[src/rtl/multicycle_ctrl_pkg.sv]
// Shared encodings for the multicycle RV32I controller and its datapath:
// FSM states, opcodes, mux selects and ALU control codes.
package multicycle_ctrl_pkg;

    typedef enum logic [3:0] {
        S_FETCH    = 4'd0,
        S_DECODE   = 4'd1,
        S_MEMADR   = 4'd2,
        S_MEMREAD  = 4'd3,
        S_MEMWB    = 4'd4,
        S_MEMWRITE = 4'd5,
        S_EXECR    = 4'd6,
        S_EXECI    = 4'd7,
        S_ALUWB    = 4'd8,
        S_BEQ      = 4'd9,
        S_JAL      = 4'd10,
        S_TRAP     = 4'd11
    } state_t;

    localparam logic [6:0] OP_LOAD   = 7'b0000011;
    localparam logic [6:0] OP_STORE  = 7'b0100011;
    localparam logic [6:0] OP_RTYPE  = 7'b0110011;
    localparam logic [6:0] OP_ITYPE  = 7'b0010011;
    localparam logic [6:0] OP_BRANCH = 7'b1100011;
    localparam logic [6:0] OP_JAL    = 7'b1101111;

    localparam logic [1:0] ALUOP_ADD   = 2'b00;
    localparam logic [1:0] ALUOP_SUB   = 2'b01;
    localparam logic [1:0] ALUOP_FUNCT = 2'b10;

    localparam logic [1:0] IMM_I = 2'b00;
    localparam logic [1:0] IMM_S = 2'b01;
    localparam logic [1:0] IMM_B = 2'b10;
    localparam logic [1:0] IMM_J = 2'b11;

    localparam logic [1:0] RES_ALUOUT    = 2'b00;
    localparam logic [1:0] RES_DATA      = 2'b01;
    localparam logic [1:0] RES_ALURESULT = 2'b10;

    localparam logic [1:0] SRCA_PC    = 2'b00;
    localparam logic [1:0] SRCA_OLDPC = 2'b01;
    localparam logic [1:0] SRCA_RS1   = 2'b10;

    localparam logic [1:0] SRCB_RS2  = 2'b00;
    localparam logic [1:0] SRCB_IMM  = 2'b01;
    localparam logic [1:0] SRCB_FOUR = 2'b10;

    localparam logic ADR_PC     = 1'b0;
    localparam logic ADR_ALUOUT = 1'b1;

    localparam logic [3:0] ALU_ADD = 4'b0000;
    localparam logic [3:0] ALU_SUB = 4'b0001;
    localparam logic [3:0] ALU_AND = 4'b0010;
    localparam logic [3:0] ALU_OR  = 4'b0011;
    localparam logic [3:0] ALU_SLT = 4'b0101;

endpackage

[src/rtl/mc_aludec.sv]
// Combinational ALU decode: maps ALUOp plus instruction fields to ALUControl.
module mc_aludec
    import multicycle_ctrl_pkg::*;
(
    input  logic [1:0] alu_op,
    input  logic       op5,
    input  logic [2:0] funct3,
    input  logic       funct7b5,
    output logic [3:0] alu_control
);

    always_comb begin
        alu_control = ALU_ADD;
        case (alu_op)
            ALUOP_ADD: alu_control = ALU_ADD;
            ALUOP_SUB: alu_control = ALU_SUB;
            ALUOP_FUNCT: begin
                case (funct3)
                    // funct7b5 only selects sub for register-register ops; addi ignores it
                    3'b000:  alu_control = (op5 & funct7b5) ? ALU_SUB : ALU_ADD;
                    3'b010:  alu_control = ALU_SLT;
                    3'b110:  alu_control = ALU_OR;
                    3'b111:  alu_control = ALU_AND;
                    default: alu_control = ALU_ADD;
                endcase
            end
            default: alu_control = ALU_ADD;
        endcase
    end

endmodule

[src/rtl/multicycle_ctrl.sv]
// Moore sequencing FSM for the multicycle RV32I datapath, with memory
// ready handshake, ImmSrc decode and ALU decode sub-block.
//
// state    | meaning
// ---------+-------------------------------------------------------------
// FETCH    | read instruction at PC, PC+4 into PC, wait for mem_ready
// DECODE   | OldPC+imm into ALUOut (branch target), dispatch on opcode
// MEMADR   | rs1+imm effective address into ALUOut
// MEMREAD  | load access at ALUOut, wait for mem_ready
// MEMWB    | write loaded data to register file, retire
// MEMWRITE | store access at ALUOut, retire on mem_ready
// EXECR    | rs1 op rs2
// EXECI    | rs1 op imm
// ALUWB    | write ALUOut to register file, retire
// BEQ      | compare rs1-rs2, take ALUOut target if Zero, retire
// JAL      | jump to ALUOut, OldPC+4 into ALUOut for the link
// TRAP     | illegal opcode, absorbing until reset
module multicycle_ctrl
    import multicycle_ctrl_pkg::*;
(
    input  logic       clk,
    input  logic       rst_n,
    input  logic [6:0] op,
    input  logic [2:0] funct3,
    input  logic       funct7b5,
    input  logic       Zero,
    input  logic       mem_ready,
    output logic       mem_req,
    output logic       MemWrite,
    output logic       AdrSrc,
    output logic       IRWrite,
    output logic       PCWrite,
    output logic       RegWrite,
    output logic [1:0] ResultSrc,
    output logic [1:0] ALUSrcA,
    output logic [1:0] ALUSrcB,
    output logic [1:0] ImmSrc,
    output logic [3:0] ALUControl,
    output logic       retire,
    output logic       illegal
);

    state_t     state;
    state_t     state_nxt;
    logic [1:0] alu_op;
    logic       req_raw;
    logic       wr_raw;
    logic       irw_raw;
    logic       pcw_raw;
    logic       rw_raw;
    logic       ret_raw;
    logic       ill_raw;

    always_ff @(posedge clk or negedge rst_n) begin
        if (!rst_n) begin
            state <= S_FETCH;
        end else begin
            state <= state_nxt;
        end
    end

    always_comb begin
        state_nxt = state;
        req_raw   = 1'b0;
        wr_raw    = 1'b0;
        irw_raw   = 1'b0;
        pcw_raw   = 1'b0;
        rw_raw    = 1'b0;
        ret_raw   = 1'b0;
        ill_raw   = 1'b0;
        AdrSrc    = ADR_PC;
        ResultSrc = RES_ALUOUT;
        ALUSrcA   = SRCA_PC;
        ALUSrcB   = SRCB_RS2;
        alu_op    = ALUOP_ADD;
        case (state)
            S_FETCH: begin
                req_raw   = 1'b1;
                ALUSrcB   = SRCB_FOUR;
                ResultSrc = RES_ALURESULT;
                irw_raw   = mem_ready;
                pcw_raw   = mem_ready;
                if (mem_ready) state_nxt = S_DECODE;
            end
            S_DECODE: begin
                ALUSrcA = SRCA_OLDPC;
                ALUSrcB = SRCB_IMM;
                case (op)
                    OP_LOAD, OP_STORE: state_nxt = S_MEMADR;
                    OP_RTYPE:          state_nxt = S_EXECR;
                    OP_ITYPE:          state_nxt = S_EXECI;
                    OP_BRANCH:         state_nxt = S_BEQ;
                    OP_JAL:            state_nxt = S_JAL;
                    default:           state_nxt = S_TRAP;
                endcase
            end
            S_MEMADR: begin
                ALUSrcA   = SRCA_RS1;
                ALUSrcB   = SRCB_IMM;
                state_nxt = op[5] ? S_MEMWRITE : S_MEMREAD;
            end
            S_MEMREAD: begin
                req_raw = 1'b1;
                AdrSrc  = ADR_ALUOUT;
                if (mem_ready) state_nxt = S_MEMWB;
            end
            S_MEMWB: begin
                ResultSrc = RES_DATA;
                rw_raw    = 1'b1;
                ret_raw   = 1'b1;
                state_nxt = S_FETCH;
            end
            S_MEMWRITE: begin
                req_raw = 1'b1;
                wr_raw  = 1'b1;
                AdrSrc  = ADR_ALUOUT;
                ret_raw = mem_ready;
                if (mem_ready) state_nxt = S_FETCH;
            end
            S_EXECR: begin
                ALUSrcA   = SRCA_RS1;
                ALUSrcB   = SRCB_RS2;
                alu_op    = ALUOP_FUNCT;
                state_nxt = S_ALUWB;
            end
            S_EXECI: begin
                ALUSrcA   = SRCA_RS1;
                ALUSrcB   = SRCB_IMM;
                alu_op    = ALUOP_FUNCT;
                state_nxt = S_ALUWB;
            end
            S_ALUWB: begin
                ResultSrc = RES_ALUOUT;
                rw_raw    = 1'b1;
                ret_raw   = 1'b1;
                state_nxt = S_FETCH;
            end
            S_BEQ: begin
                ALUSrcA   = SRCA_RS1;
                alu_op    = ALUOP_SUB;
                pcw_raw   = Zero;
                ret_raw   = 1'b1;
                state_nxt = S_FETCH;
            end
            S_JAL: begin
                ALUSrcA   = SRCA_OLDPC;
                ALUSrcB   = SRCB_FOUR;
                pcw_raw   = 1'b1;
                state_nxt = S_ALUWB;
            end
            S_TRAP: begin
                ill_raw = 1'b1;
            end
            default: state_nxt = S_FETCH;
        endcase
    end

    // Strobes are gated by rst_n so nothing writes while reset is held,
    // even though FETCH (the reset state) would otherwise request memory.
    assign mem_req  = req_raw & rst_n;
    assign MemWrite = wr_raw  & rst_n;
    assign IRWrite  = irw_raw & rst_n;
    assign PCWrite  = pcw_raw & rst_n;
    assign RegWrite = rw_raw  & rst_n;
    assign retire   = ret_raw & rst_n;
    assign illegal  = ill_raw & rst_n;

    always_comb begin
        ImmSrc = IMM_I;
        case (op)
            OP_LOAD, OP_ITYPE: ImmSrc = IMM_I;
            OP_STORE:          ImmSrc = IMM_S;
            OP_BRANCH:         ImmSrc = IMM_B;
            OP_JAL:            ImmSrc = IMM_J;
            default:           ImmSrc = IMM_I;
        endcase
    end

    mc_aludec u_aludec (
        .alu_op      (alu_op),
        .op5         (op[5]),
        .funct3      (funct3),
        .funct7b5    (funct7b5),
        .alu_control (ALUControl)
    );

endmodule

[config.mk]
export PLATFORM = asap7
export DESIGN_NAME = multicycle_ctrl
export DESIGN_NICKNAME = d
export VERILOG_FILES = /design/src/rtl/multicycle_ctrl_pkg.sv /design/src/rtl/mc_aludec.sv /design/src/rtl/multicycle_ctrl.sv
export SDC_FILE = /design/constraint.sdc
export NUM_CORES = 1
export LEC_CHECK = 0
export BUFFER_PORTS_ARGS = -buffer_cell BUFx2_ASAP7_75t_R
export CAP_MARGIN = 20
export CORE_MARGIN = 3
export CORE_UTILIZATION = 45
export CORNER = BC
export DETAILED_ROUTE_END_ITERATION = 16
export GPL_TIMING_DRIVEN = 1
export PLACE_DENSITY_LB_ADDON = 0.15
export SYNTH_ARGS = -nofsm -noshare
export SYNTH_HDL_FRONTEND = slang
export SYNTH_SLANG_ARGS = --single-unit
export TNS_END_PERCENT = 100
[constraint.sdc]
# times in ps, capacitances in fF
create_clock -name clk -period 220 [get_ports clk]
set_clock_uncertainty 5 [all_clocks]
set_input_delay 0 -clock clk [delete_from_list [all_inputs] [get_ports clk]]
set_output_delay 0 -clock clk [all_outputs]
set_load 2 [all_outputs]
[asap7_excerpts/config.mk]
# From asap7/config.mk (excerpt)
# A value set with ?= is a default, which the design's own settings replace.
export DONT_USE_CELLS          = *x1p*_ASAP7* *xp*_ASAP7*
export DONT_USE_CELLS          += SDF* ICG*
export PLACE_DENSITY ?= 0.60
export MIN_ROUTING_LAYER       ?= M2
export MIN_CLK_ROUTING_LAYER   ?= M4
export MAX_ROUTING_LAYER       ?= M7
[asap7_excerpts/tech.lef]
# From asap7/lef/asap7_tech_1x_201209.lef (excerpt)
LAYER M1
  TYPE ROUTING ;
  DIRECTION VERTICAL ;
  PITCH 0.036 ;
  WIDTH 0.018 ;
END M1
LAYER M2
  TYPE ROUTING ;
  DIRECTION HORIZONTAL ;
  WIDTH 0.018 ;
  PITCH 0.045 0.036 ;
END M2
LAYER M3
  TYPE ROUTING ;
  DIRECTION VERTICAL ;
  PITCH 0.036 ;
  WIDTH 0.018 ;
END M3
LAYER M4
  TYPE ROUTING ;
  DIRECTION HORIZONTAL ;
  PITCH 0.048 ;
  WIDTH 0.024 ;
END M4
LAYER M5
  TYPE ROUTING ;
  DIRECTION VERTICAL ;
  PITCH 0.048 ;
  WIDTH 0.024 ;
END M5
LAYER M6
  TYPE ROUTING ;
  DIRECTION HORIZONTAL ;
  PITCH 0.064 ;
  WIDTH 0.032 ;
END M6
LAYER M7
  TYPE ROUTING ;
  DIRECTION VERTICAL ;
  PITCH 0.064 ;
  WIDTH 0.032 ;
  TYPE ROUTING ;
  DIRECTION VERTICAL ;
END M7
# From asap7/lef/asap7sc7p5t_28_R_1x_220121a.lef (excerpt)
SITE asap7sc7p5t
  CLASS CORE ;
  SIZE 0.054 BY 0.270 ;
END asap7sc7p5t
[asap7_excerpts/setRC.tcl]
# From asap7/setRC.tcl (excerpt)
# kohm/um and fF/um, for estimates until the routed wires are extracted.
set_layer_rc -layer M2 -resistance 4.62311E-02 -capacitance 1.84542E-01
set_layer_rc -layer M3 -resistance 3.63251E-02 -capacitance 1.53955E-01
set_layer_rc -layer M4 -resistance 2.03083E-02 -capacitance 1.89434E-01
set_layer_rc -layer M5 -resistance 1.93005E-02 -capacitance 1.71593E-01
set_layer_rc -layer M6 -resistance 1.18619E-02 -capacitance 1.76146E-01
set_layer_rc -layer M7 -resistance 1.25311E-02 -capacitance 1.47030E-01
set_wire_rc -signal -resistance 3.23151E-02 -capacitance 1.73323E-01
set_wire_rc -clock -resistance 5.13971E-02 -capacitance 1.44549E-01
[asap7_excerpts/cells.lib]
/* An excerpt, not the whole library; the values are those that the flow read. Cells: for some kinds
   of gate, the type with the most total area after synthesis (run 1). Some cells of the worst setup
   path after synthesis (run 1) are included. Some of that path's arcs have their delay table, with
   only the index points near the path's slews and loads. Where several tables fit an arc's edges,
   the slowest sets its delay; tables that set no delay on this path are left out. The other tables
   are samples, cut to their first index points. Units and nominal conditions, the same in each
   file, are given once. Other cells, attributes and tables are omitted. */
/* asap7/lib/NLDM/asap7sc7p5t_AO_RVT_FF_nldm_211120.lib.gz */
library (asap7sc7p5t_AO_RVT_FF_nldm_211120) {
  delay_model : table_lookup;
  capacitive_load_unit (1,ff);
  leakage_power_unit : "1pW";
  time_unit : "1ps";
  voltage_unit : "1V";
  input_threshold_pct_fall : 50;
  input_threshold_pct_rise : 50;
  nom_temperature : 0;
  nom_voltage : 0.77;
  output_threshold_pct_fall : 50;
  output_threshold_pct_rise : 50;
  slew_lower_threshold_pct_fall : 10;
  slew_lower_threshold_pct_rise : 10;
  slew_upper_threshold_pct_fall : 90;
  slew_upper_threshold_pct_rise : 90;
  operating_conditions (PVT_0P77V_0C) {
    process : 1;
    temperature : 0;
    voltage : 0.77;
  }
  lu_table_template (delay_template_7x7_x1) {
    variable_1 : input_net_transition;
    variable_2 : total_output_net_capacitance;
  }
  cell (AO21x1_ASAP7_75t_R) {
    area : 0.08748;
    leakage_power () {
      value : 82.0151;
    }
    pin (Y) {
      direction : output;
      function : "(A1 * A2) + (B)";
    }
    pin (A1) {
      direction : input;
      capacitance : 0.620008;
    }
    pin (A2) {
      direction : input;
      capacitance : 0.634173;
    }
    pin (B) {
      direction : input;
      capacitance : 0.634463;
    }
  }
  cell (AO32x1_ASAP7_75t_R) {
    area : 0.11664;
    pin (Y) {
      direction : output;
      function : "(A1 * A2 * A3) + (B1 * B2)";
      timing () {
        related_pin : "B1";
        timing_sense : positive_unate;
        timing_type : combinational;
        when : "(A1 * A2 * !A3 * B2)";
        cell_rise (delay_template_7x7_x1) {
          index_1 ("5, 10");
          index_2 ("0.72, 1.44, 2.88");
          values ( \
            "16.8329, 19.613, 24.254", \
            "18.3232, 21.0975, 25.7432" \
          );
        }
      }
    }
    pin (A1) {
      direction : input;
      capacitance : 0.555933;
    }
    pin (A2) {
      direction : input;
      capacitance : 0.469737;
    }
    pin (A3) {
      direction : input;
      capacitance : 0.517448;
    }
    pin (B1) {
      direction : input;
      capacitance : 0.485909;
    }
    pin (B2) {
      direction : input;
      capacitance : 0.443089;
    }
  }
}
/* asap7/lib/NLDM/asap7sc7p5t_INVBUF_RVT_FF_nldm_220122.lib.gz */
library (asap7sc7p5t_INVBUF_RVT_FF_nldm_211120) {
  lu_table_template (delay_template_7x7_x1) {
    variable_1 : input_net_transition;
    variable_2 : total_output_net_capacitance;
  }
  cell (BUFx6f_ASAP7_75t_R) {
    area : 0.1458;
    pin (Y) {
      direction : output;
      function : "A";
      timing () {
        related_pin : "A";
        timing_sense : positive_unate;
        timing_type : combinational;
        cell_fall (delay_template_7x7_x1) {
          index_1 ("10, 20, 40");
          index_2 ("2.88, 5.76, 11.52");
          values ( \
            "13.3651, 14.9841, 17.745", \
            "16.4406, 18.0847, 20.795", \
            "20.8547, 22.59, 25.426" \
          );
        }
      }
    }
    pin (A) {
      direction : input;
      capacitance : 1.33316;
    }
  }
  cell (INVx1_ASAP7_75t_R) {
    area : 0.04374;
    pin (Y) {
      direction : output;
      function : "!A";
      timing () {
        related_pin : "A";
        timing_sense : negative_unate;
        timing_type : combinational;
        cell_rise (delay_template_7x7_x1) {
          index_1 ("5, 10");
          index_2 ("2.88, 5.76");
          values ( \
            "10.9386, 18.4988", \
            "12.5882, 20.1878" \
          );
        }
      }
    }
    pin (A) {
      direction : input;
      capacitance : 0.683716;
    }
  }
}
/* asap7/lib/NLDM/asap7sc7p5t_SIMPLE_RVT_FF_nldm_211120.lib.gz */
library (asap7sc7p5t_SIMPLE_RVT_FF_nldm_250407) {
  cell (AND3x1_ASAP7_75t_R) {
    area : 0.08748;
    cell_leakage_power : 64.4823;
    leakage_power () {
      value : 64.4823;
    }
    pin (Y) {
      direction : output;
      function : "(A * B * C)";
    }
    pin (A) {
      direction : input;
      capacitance : 0.653322;
    }
    pin (B) {
      direction : input;
      capacitance : 0.612447;
    }
    pin (C) {
      direction : input;
      capacitance : 0.645417;
    }
  }
  cell (NOR2x1_ASAP7_75t_R) {
    area : 0.08748;
    cell_leakage_power : 45.8729;
    leakage_power () {
      value : 45.8729;
    }
    pin (Y) {
      direction : output;
      function : "(!A * !B)";
    }
    pin (A) {
      direction : input;
      capacitance : 1.08944;
    }
    pin (B) {
      direction : input;
      capacitance : 1.10419;
    }
  }
}
/* asap7/lib/NLDM/asap7sc7p5t_SEQ_RVT_FF_nldm_220123.lib */
library (asap7sc7p5t_SEQ_RVT_FF_nldm_220123) {
  lu_table_template (delay_template_7x7) {
    variable_1 : input_net_transition;
    variable_2 : total_output_net_capacitance;
  }
  power_lut_template (passive_power_template_7x1) {
    variable_1 : input_transition_time;
  }
  cell (DFFASRHQNx1_ASAP7_75t_R) {
    area : 0.37908;
    leakage_power () {
      value : 190.671;
    }
    pin (QN) {
      direction : output;
      function : "IQN";
      timing () {
        related_pin : "CLK";
        timing_sense : non_unate;
        timing_type : rising_edge;
        cell_fall (delay_template_7x7) {
          index_1 ("5, 10");
          index_2 ("0.72, 1.44");
          values ( \
            "36.5224, 40.4407", \
            "38.0546, 41.9779" \
          );
        }
      }
    }
    pin (CLK) {
      direction : input;
      capacitance : 0.503152;
      internal_power () {
        when : "(!D * !RESETN * !SETN * !QN)";
        rise_power (passive_power_template_7x1) {
          index_1 ("5, 10, 20");
          values ( \
            "0.3345, 0.32966, 0.324972" \
          );
        }
      }
    }
    pin (D) {
      direction : input;
      capacitance : 0.623429;
    }
    pin (RESETN) {
      direction : input;
      capacitance : 0.802909;
    }
    pin (SETN) {
      direction : input;
      capacitance : 1.16446;
    }
    ff (IQN,IQNN) {
      clear : "!SETN";
      clocked_on : "CLK";
      next_state : "!D";
      preset : "!RESETN";
    }
  }
}
# Use of the excerpt's cells after synthesis (run 1)
# synth_cells_by_type
cell_type,n,area_um2
DFFASRHQNx1,4,1.516
AND3x1,14,1.225
AO21x1,7,0.612
NOR2x1,7,0.612
BUFx6f,3,0.437
INVx1,10,0.437
AO32x1,2,0.233
other types (20),54,5.715
total,101,10.789

# Cell delays on the worst setup path before layout (run 1)
# Ideal clock, no wire load.
# synth_launch
path_kind,flip-flop to flip-flop
launch_clk_at_ps,0.0
# synth_arcs
cell_type,pins,edge_in_out,in_slew_ps,load_fF,cell_delay_ps
DFFASRHQNx1,CLK->QN,rise->fall,0.0,1.33,38.3
BUFx6f,A->Y,fall->fall,18.3,6.33,17.8
INVx1,A->Y,fall->rise,9.1,3.65,14.3
AND5x1,A->Y,rise->rise,23.6,0.63,28.9
AO21x1,B->Y,rise->rise,11.9,0.49,11.5
AO32x1,B1->Y,rise->rise,6.9,0.62,17.0
# synth_capture
arrival_ps,127.9
required_time_ps,200.1
slack_ps,72.1

==> run_results.csv, run 1 <==
group,metric,value,unit
route,wl_m4,61,um
critical_path,cp_max_fo,10,
die,die_w,10.9,um
clock_network,clk_path_buf_depth,2,
synth,synth_ff_type,"DFFASRHQNx1",
synth,yosys_register_bits,4,
global_route,m2_usage,0.0503,
place,place_congestion,0.513,
power_and_ir_drop,p_leak,0.00851,uW
status,outcome,"finished, final reports clean",
critical_path,cp.required,215,ps
cells_and_area,n_antenna_cell,0,
hold_path,hold_path_class,"input port to register",
critical_path,cp_data_arrival_time,199,ps
synth,yosysWarnings,1,
die,initial_core_util,0.484,
critical_path,path_depth,5,
critical_path,max_stage_delay,63,ps
cells_and_area,largest_reg_flops,4,
synth,yosysSeqAreaShare,0.141,
critical_path,cp-startpoint,"state[3]$_DFFE_PN0P_",
global_route,grt_overflow,0,
timing,setup_viol,0,
cells_and_area,reg_top3,"state: 4 flops",
timing,hold_violations,0,
critical_path,r2r.worst_path.cells,5,
power_and_ir_drop,powerDensity,38100,nW/um2
route,dr.first_iter.drc_count,9,
power_and_ir_drop,fin_total_pwr,538,uW
cells_and_area,area_growth_syn_to_layout,30.9,%
clock_network,cts_resized,0,
route,drcViolationCount,0,
timing,rsz0062_at_grt,"false",
job,drv_cap,0,
power_and_ir_drop,ir_drop,0.0121,V
route,route.m3.wl,121,um
critical_path,crit_family,"flip-flops",
die,ios,35,
route,via_per_inst,6.06,
timing,fmax,4.91,GHz
cells_and_area,final_nets,155,
power_and_ir_drop,internal_power,293,uW
route,drtPass1Iterations,4,
route,via_count,1042,
power_and_ir_drop,clockPowerShare,0.054,
global_route,grtUsageTotal,0.0318,
global_route,grt_pass1_vias,1033,
clock_network,cts-htree-levels,1,
critical_path,critPathKind,"register to output pin",
route,drtAntennaViolNets,0,
synth,synth_area,10.8,um2
die,die_area,119,um2
power_and_ir_drop,switchingPower,245,uW
die,core_area,22.3,um2
timing,max_slew_margin,0.806,
critical_path,r2r_start,"state[0]$_DFFE_PN0P_",
critical_path,path_cells,"BUFx3 -> AND3x1 -> OA211x2 -> OR2x2 -> BUFx2",
clock_network,path_clk_slew,7,ps
synth,avgSynthCellArea,0.107,um2
timing,slew_violations,0,
clock_network,worstSkewPairLatency,25,ps
power_and_ir_drop,sequentialPowerShare,0.138,
clock_network,cts.sinks,4,
route,wl_per_cell,1.86,um
global_route,use_m3,0.0483,
cells_and_area,drive_gt1_frac,0.464,
power_and_ir_drop,sw_frac_of_total,0.456,
critical_path,crit_path_start_kind,"register",
die,fp-row-count,17,
critical_path,crit_path_end_kind,"output pin",
global_route,busiest_layer,"M2",
global_route,grt.m4_usage,0.0288,
synth,synth_cells,101,
cells_and_area,regMostFlops,"state",
route,drt-m2-wl,94,um
timing,worst_slew_pin_slew,62.1,ps
synth,ys_async_sr_fraction,1.00,
hold_path,holdCritStartpoint,"mem_ready",
die,die_y,10.9,um
timing,fin_crit,204,ps
critical_path,cpMaxStageDelayCell,"DFFASRHQNx1",
power_and_ir_drop,power.share.combinational,0.808,
route,drt_wl_total,320,um
global_route,grt_pass1_wl,483,um
place,io_buffers,33,
timing,period_share,0.927,
timing,setup_tns,0,ps
place,dp_hpwl,272,um
global_route,grt_max_degree,18,
synth,synthDistinctLibCells,27,
clock_network,tritoncts,"done",
timing,holdWs,3.34,ps
clock_network,root_buffer,"BUFx2",
hold_path,hold_path_depth,3,
clock_network,cts-buffers-inserted,3,
critical_path,crit_buf_inv,2,
-- worst paths after layout --
path / end / slack, ps
max in group asynchronous: state[0]$_DFFE_PN0P_ / 188
max reg2reg: state[2]$_DFFE_PN0P_ / 41
min: state[2]$_DFFE_PN0P_ / 3
max: ALUControl[0] / 16
min reg2reg: state[3]$_DFFE_PN0P_ / 61
min in group asynchronous: state[2]$_DFFE_PN0P_ / 8
-- worst register-to-register path: cells and delay by family, from the launching register on --
kind | cells | stage delay, ps
compound gates | 1 | 21
buf+inv | 1 | 30
xor+xnor | 1 | 26
simple gates | 2 | 40
flops | 1 | 53
-- layout make-up --
type,instances,area [um2]
tie cells,5,0.219
fillers,158,8.18
repair buffers,40,2.97
multi-input cells,76,7.77
flip-flops and latches,4,1.52
inverters,10,0.437
clock buffers,3,0.219
well taps,34,0.991
-- power groups by stage --
stage | combinational [uW] | sequential (uW) | clock (uW)
6_report | 435 | 74.2 | 29.2
5_1_grt | 456 | 76.2 | 31.2
4_1_cts | 440 | 74.4 | 29.3
3_5_place_dp | 438 | 74.7 | 0
3_3_place_gp | 437 | 74.4 | 0
2_1_floorplan | 397 | 54.2 | 0
-- kinds of logic after synthesis --
logic type | share of synthesized area
XOR/XNOR | 0.0608
buffers and inverters | 0.131
flip-flops | 0.141
other | 0.00811
AND/OR/NAND/NOR | 0.449
AO/OA/AOI/OAI | 0.211
-- metrics by stage --
stage | setup WS [ps] | instance area (um2) | utilization | std cells
2_1_floorplan | 72.1 | 10.9 | - | 104
3_3_place_gp | 42.4 | 13.7 | 0.614 | 166
3_5_place_dp | 42.6 | 13.7 | 0.614 | 166
4_1_cts | 16.6 | 14.1 | 0.633 | 172
5_1_grt | 11.8 | 14.1 | 0.633 | 172
6_report | 16.1 | 14.1 | 0.633 | 172
-- synth_stat cells (all sizes together), types with 3 or more instances --
| master | n | share of area |
|---|---|---|
| XOR2 | 3 | 0.046 |
| AND4 | 6 | 0.057 |
| OA211 | 3 | 0.032 |
| INV | 10 | 0.041 |
| NAND2 | 5 | 0.041 |
| AND5 | 4 | 0.043 |
| NOR2 | 7 | 0.057 |
| AO21 | 7 | 0.057 |
| DFFASRHQN | 4 | 0.14 |
| OA21 | 5 | 0.047 |
| AND2 | 8 | 0.065 |
| OR4 | 4 | 0.038 |
| AND3 | 14 | 0.11 |
| BUF | 9 | 0.091 |
-- placed cells by master (no fill, tap or decap) --
cell,Yosys,layout
XNOR2x2,1,1
XOR2x1,1,1
TIEHIx1,1,4
XOR2x2,2,2
AOI211x1,2,2
TIELOx1,1,1
NAND2x1,5,5
AND5x1,4,4
AND3x1,14,14
INVx1,10,10
OR5x1,1,1
OR4x1,4,4
BUFx2,3,39
AND4x1,6,6
BUFx3,1,4
OR2x2,1,1
AO32x1,2,2
NOR2x1,7,7
OA21x2,5,5
AND2x2,8,8
AO21x1,7,7
OA31x2,1,1
OA211x2,3,3
OR3x1,2,2
DFFASRHQNx1,4,4
-- routing by layer --
metal | up-vias | share of wire
M1 | 431 | -
M2 | 524 | 0.29
M3 | 67 | 0.38
M4 | 20 | 0.19
M5 | 0 | 0.13
M6 | 0 | 0
M7 | - | 0
-- timing repair --
item	4_1_cts	5_1_grt
setup buffers	0	0
hold endpoints to repair	4	0
hold buffers	3	0
setup endpoints to repair	0	0
Power figures use the tool's default switching activity.
==> run 2, diff against run 1 <==
--- a/config.mk
+++ b/config.mk
@@ -13,7 +13,10 @@
 export DETAILED_ROUTE_END_ITERATION = 16
 export GPL_TIMING_DRIVEN = 1
 export PLACE_DENSITY_LB_ADDON = 0.15
+export RECOVER_POWER = 25
 export SYNTH_ARGS = -nofsm -noshare
 export SYNTH_HDL_FRONTEND = slang
+export SYNTH_HIERARCHICAL = 1
+export SYNTH_MINIMUM_KEEP_SIZE = 0
 export SYNTH_SLANG_ARGS = --single-unit
-export TNS_END_PERCENT = 100
+export TNS_END_PERCENT = 20
==> run_results.csv, run 2 <==
group,metric,value,unit
timing,period_share,0.944,
route,drcViolationCount,0,
cells_and_area,seqCellArea,1.52,um2
place,io_buffers,33,
clock_network,worstSkewPairLatency,25,ps
clock_network,cts.sinks,4,
timing,setup_viol,0,
timing,rsz0062_at_grt,"false",
route,dr.first_iter.drc_count,12,
timing,hold_violations,0,
synth,yosys_register_bits,4,
global_route,grt_pass1_vias,948,
route,via_per_inst,6.06,
job,drv_cap,0,
die,ios,35,
critical_path,critPathKind,"register to output pin",
clock_network,path_clk_slew,7,ps
route,drt-m2-wl,96,um
cells_and_area,layout_commonest_cell,"BUFx2",
synth,synth_area,9.91,um2
cells_and_area,multi_input_area,7.26,um2
route,wl_m4,59,um
synth,synth_cells,97,
synth,synth_area_leaders,"DFFASRHQNx1 (15%), AND3x1 (11%), AND2x2 (8.8%), AO21x1 (7.1%), OA211x2 (5.9%)",
cells_and_area,final_cell_mix,"BUFx2 (40), INVx1 (12), AND3x1 (12)",
cells_and_area,area_growth_syn_to_layout,39.7,%
timing,max_slew_margin,0.818,
critical_path,crit_path_end_kind,"output pin",
synth,yosysWarnings,33,
timing,worst_slew_pin_slew,58.3,ps
critical_path,cpMaxStageDelayCell,"DFFASRHQNx1",
cells_and_area,fill_cells,137,
clock_network,cts-buffers-inserted,3,
critical_path,max_stage_delay,63,ps
cells_and_area,n_antenna_cell,0,
timing,slew_violations,0,
synth,synth.top_cell.area_share,0.153,
timing,setup_tns,0,ps
synth,synth_common_cells,"AND3x1 (12), INVx1 (12), AND2x2 (10)",
synth,yosysTopAreaCell,"DFFASRHQNx1",
critical_path,cp.required,215,ps
global_route,grt_overflow,0,
die,die_area,114,um2
hold_path,holdCritStartpoint,"op[5]",
route,drtPass1Iterations,2,
route,drt_wl_total,315,um
die,die_w,10.7,um
global_route,grt_pass1_wl,470,um
hold_path,hold_path_class,"input port to register",
critical_path,crit_path_start_kind,"register",
route,route.m3.wl,129,um
clock_network,tritoncts,"done",
synth,synthDistinctLibCells,29,
global_route,grt_max_degree,10,
power_and_ir_drop,powerDensity,34800,nW/um2
cells_and_area,largest_reg_flops,4,
place,place_congestion,0.479,
route,drtAntennaViolNets,0,
synth,yosysSeqAreaShare,0.153,
die,initial_core_util,0.494,
route,via_count,1037,
status,outcome,"finished, final reports clean",
global_route,grtUsageTotal,0.0330,
cells_and_area,final_nets,156,
synth,avgSynthCellArea,0.102,um2
synth,synth_ff_type,"DFFASRHQNx1",
die,fp-row-count,16,
synth,ys_async_sr_fraction,1.00,
cells_and_area,regMostFlops,"state",
place,dp_hpwl,273,um
power_and_ir_drop,fin_total_pwr,482,uW
critical_path,cp_max_fo,9,
clock_network,cts-htree-levels,1,
route,wl_per_cell,1.84,um
clock_network,root_buffer,"BUFx2",
critical_path,cp-startpoint,"state[0]$_DFFE_PN0P_",
timing,holdWs,1.53,ps
cells_and_area,drive_gt1_frac,0.532,
die,die_y,10.7,um
critical_path,cp_data_arrival_time,203,ps
critical_path,path_cells,"NOR2x1 -> AND2x2 -> INVx2 -> AND3x1 -> AO221x2 -> BUFx2",
power_and_ir_drop,ir_drop,0.00991,V
clock_network,cts_setup_buffers,0,
clock_network,clk_path_buf_depth,2,
timing,fmax,4.82,GHz
critical_path,r2r_start,"state[3]$_DFFE_PN0P_",
timing,fin_crit,208,ps
cells_and_area,reg_top3,"state: 4 flops",
power_and_ir_drop,p_leak,0.00862,uW
die,core_area,20.1,um2
run 2: cell count changes after synthesis, moves of 3 or more:
cell,change
AOI21x1,+3
BUFx6f,-3
NOR2x1,-4
OR2x2,+3
OR4x1,-4
run 2: per-stage QoR:
step | cells | setup WS, ps | utilization | area, um2
floorplan | 100 | 51.4 | - | 10.0
global placement | 164 | 32.9 | 0.665 | 13.3
detailed placement | 164 | 31.5 | 0.665 | 13.3
CTS | 171 | 12.9 | 0.690 | 13.9
global route | 171 | 5.14 | 0.690 | 13.9
finish | 171 | 12.3 | 0.690 | 13.9
run 2: repair_timing:
| action | 4_1_cts | 5_1_grt |
|---|---|---|
| endpoints found under the setup margin | 0 | 0 |
| resized for setup | 0 | 0 |
| hold buffers | 4 | 0 |
| hold endpoints to repair | 5 | 0 |
run 2: worst paths after layout:
kind                       depth (start not counted)  slack [ps]                   end
min reg2reg                                        2          62  state[1]$_DFFE_PN0P_
max                                                6          12         ALUControl[0]
min in group asynchronous                          4           8  state[0]$_DFFE_PN0P_
max in group asynchronous                          4         188  state[2]$_DFFE_PN0P_
max reg2reg                                        5          29  state[1]$_DFFE_PN0P_
min                                                3           2  state[1]$_DFFE_PN0P_
run 2: critical path, delay by kind of cell (launching register included):
family                 cells  cell delay (ps)
buffers and inverters      2               24
AO/OA/AOI/OAI              1               20
flip-flops                 1               63
AND/OR/NAND/NOR            3               69
run 2: cell type report:
cell class                      count  share of cell area
Clock buffer                        3              0.0158
Inverter                           14              0.0474
Multi-Input combinational cell     72               0.524
Sequential cell                     4               0.109
Tap cell                           32              0.0674
Tie cell                            5              0.0158
Timing Repair Buffer               41               0.220
run 2: metal layers:
| metal | up-vias | share of wire | track usage |
|---|---|---|---|
| M4 | 18 | 0.19 | 0.0306 |
| M7 | - | 0 | 0 |
| M5 | 0 | 0.095 | 0.0252 |
| M6 | 0 | 0 | 0 |
| M1 | 422 | - | - |
| M2 | 521 | 0.30 | 0.0535 |
| M3 | 76 | 0.41 | 0.0561 |
run 2: kinds of logic after synthesis:
logic type      Yosys count  synth area share
xor+xnor                  1            0.0162
simple gates             46             0.429
compound gates           25             0.287
buf+inv                  19             0.106
other cells               2           0.00882
flops                     4             0.153
run 2: power breakdown:
group          internal (uW)  switching (uW)
clock                   17.9            10.5
combinational            199             179
sequential              45.0            30.1
==> run 3, diff against run 2 <==
--- a/config.mk
+++ b/config.mk
@@ -13,7 +13,7 @@
 export DETAILED_ROUTE_END_ITERATION = 16
 export GPL_TIMING_DRIVEN = 1
 export PLACE_DENSITY_LB_ADDON = 0.15
-export RECOVER_POWER = 25
+export RECOVER_POWER = 50
 export SYNTH_ARGS = -nofsm -noshare
 export SYNTH_HDL_FRONTEND = slang
 export SYNTH_HIERARCHICAL = 1
==> run_results.csv, run 3 (synthesis results as in run 2) <==
group,metric,value,unit
place,place_area,13.3,um2
cells_and_area,fin_util,0.688,
clock_network,cts-htree-levels,1,
route,drtPass1Iterations,2,
die,die_area,114,um2
critical_path,path_depth,6,
cells_and_area,fill_cells,140,
hold_path,hold_path_depth,3,
die,die_y,10.7,um
timing,rsz0062_at_grt,"false",
timing,slew_violations,0,
power_and_ir_drop,fin_total_pwr,478,uW
power_and_ir_drop,sw_frac_of_total,0.459,
critical_path,crit_buf_inv,2,
job,drv_cap,0,
cells_and_area,stdcell_area,13.8,um2
die,core_area,20.1,um2
timing,setup_tns,0,ps
die,initial_core_util,0.494,
route,drt_wl_total,314,um
global_route,grt_pass1_vias,948,
clock_network,clk_path_buf_depth,2,
timing,period_share,0.943,
critical_path,r2r.worst_path.cells,5,
die,fp-row-count,16,
clock_network,tritoncts,"done",
route,drtAntennaViolNets,0,
clock_network,cts_resized,0,
critical_path,cp.required,215,ps
timing,fmax,4.82,GHz
global_route,grt_pass1_wl,470,um
route,dr.first_iter.drc_count,9,
clock_network,worstSkewPairLatency,25,ps
power_and_ir_drop,ir_drop,0.00990,V
power_and_ir_drop,sequentialPowerShare,0.156,
timing,setup_viol,0,
place,place_congestion,0.479,
global_route,grt_overflow,0,
critical_path,cp_max_fo,9,
cells_and_area,largest_reg_flops,4,
power_and_ir_drop,switchingPower,219,uW
power_and_ir_drop,p_leak,0.00853,uW
critical_path,crit_path_end_kind,"output pin",
status,outcome,"finished, final reports clean",
critical_path,cpMaxStageDelayCell,"DFFASRHQNx1",
timing,fin_crit,207,ps
place,dp_hpwl,273,um
power_and_ir_drop,power.share.combinational,0.784,
route,wl_per_cell,1.84,um
global_route,grt_max_degree,10,
cells_and_area,multi_input_area,7.25,um2
route,via_count,1023,
critical_path,max_stage_delay,63,ps
timing,worst_slew_pin_slew,58.5,ps
critical_path,crit_family,"simple AND/OR/NAND/NOR gates",
timing,holdWs,1.53,ps
critical_path,crit_path_start_kind,"register",
route,drcViolationCount,0,
critical_path,critPathKind,"register to output pin",
power_and_ir_drop,internal_power,259,uW
timing,hold_violations,0,
critical_path,cp_data_arrival_time,202,ps
clock_network,cts-buffers-inserted,3,
die,ios,35,
critical_path,path_cells,"NOR2x1 -> AND2x2 -> INVx2 -> AND3x1 -> AO221x2 -> BUFx2",
cells_and_area,final_nets,156,
cells_and_area,reg_top3,"state: 4 flops",
cells_and_area,area_growth_syn_to_layout,39.3,%
route,via_per_inst,5.98,
clock_network,root_buffer,"BUFx2",
cells_and_area,layout_commonest_cell,"BUFx2",
cells_and_area,final_cell_mix,"BUFx2 (42), AND3x1 (13), INVx1 (12)",
power_and_ir_drop,clockPowerShare,0.059,
power_and_ir_drop,powerDensity,34600,nW/um2
cells_and_area,regMostFlops,"state",
clock_network,path_clk_slew,7,ps
clock_network,cts.sinks,4,
die,die_w,10.7,um
cells_and_area,n_antenna_cell,0,
place,io_buffers,33,
cells_and_area,seqCellArea,1.52,um2
global_route,grtUsageTotal,0.0330,
cells_and_area,drive_gt1_frac,0.525,
timing,max_slew_margin,0.817,
hold_path,hold_path_class,"input port to register",
run 3: cell count changes in the layout (fill, tap and decap cells not counted):
cell    delta
AND3x1     +1
AND3x2     -1
BUFx2      +2
BUFx3      -2
run 3: worst reg2reg max path, stage by stage (launching register included):
cell and delay (ps):
DFFASRHQNx1 62, INVx1 26, OR3x1 25, AO21x1 19
OA211x2 29, OAI22x1 11
run 3: area by class of cell:
class / instances / area share
well taps: 32 / 0.0676
tie cells: 5 / 0.0158
multi-input cells: 72 / 0.525
repair buffers: 41 / 0.219
clock buffers: 3 / 0.0158
flip-flops and latches: 4 / 0.110
inverters: 14 / 0.0475
run 3: path summary, 6_finish.rpt:
check	start	endpoint	slack, ps
min in group asynchronous	rst_n	state[3]$_DFFE_PN0P_	8
max in group asynchronous	rst_n	state[2]$_DFFE_PN0P_	188
hold / removal	op[5]	state[1]$_DFFE_PN0P_	2
setup reg to reg	state[3]$_DFFE_PN0P_	state[1]$_DFFE_PN0P_	29
setup / recovery	state[0]$_DFFE_PN0P_	ALUControl[0]	13
hold reg to reg	state[1]$_DFFE_PN0P_	state[1]$_DFFE_PN0P_	65
run 3: per-stage QoR:
step                setup WS, ps  instances
floorplan                   51.4        100
global placement            32.9        164
detailed placement          31.5        164
CTS                         12.9        171
global route                5.14        171
finish                      12.6        171
run 3: per-layer routing:
metal	up-vias	share of wire	track usage	routed length [um]
M6	0	0	0	0
M7	-	0	0	0
M5	0	0.096	0.0252	30
M2	509	0.31	0.0535	96
M4	18	0.19	0.0306	59
M3	74	0.41	0.0561	128
M1	422	-	-	-
run 3: repair_timing:
action                                 4_1_cts  5_1_grt
hold buffers                                 4        0
endpoints found under the hold margin        5        0
setup buffers                                0        0
run 3: power by group through the flow:
stage	sequential (uW)	combinational, uW	clock, uW
6_report	74.7	375	28.4
5_1_grt	76.7	392	30.3
4_1_cts	74.9	382	28.5
3_5_place_dp	75.0	379	0
3_3_place_gp	74.6	376	0
2_1_floorplan	56.4	314	0
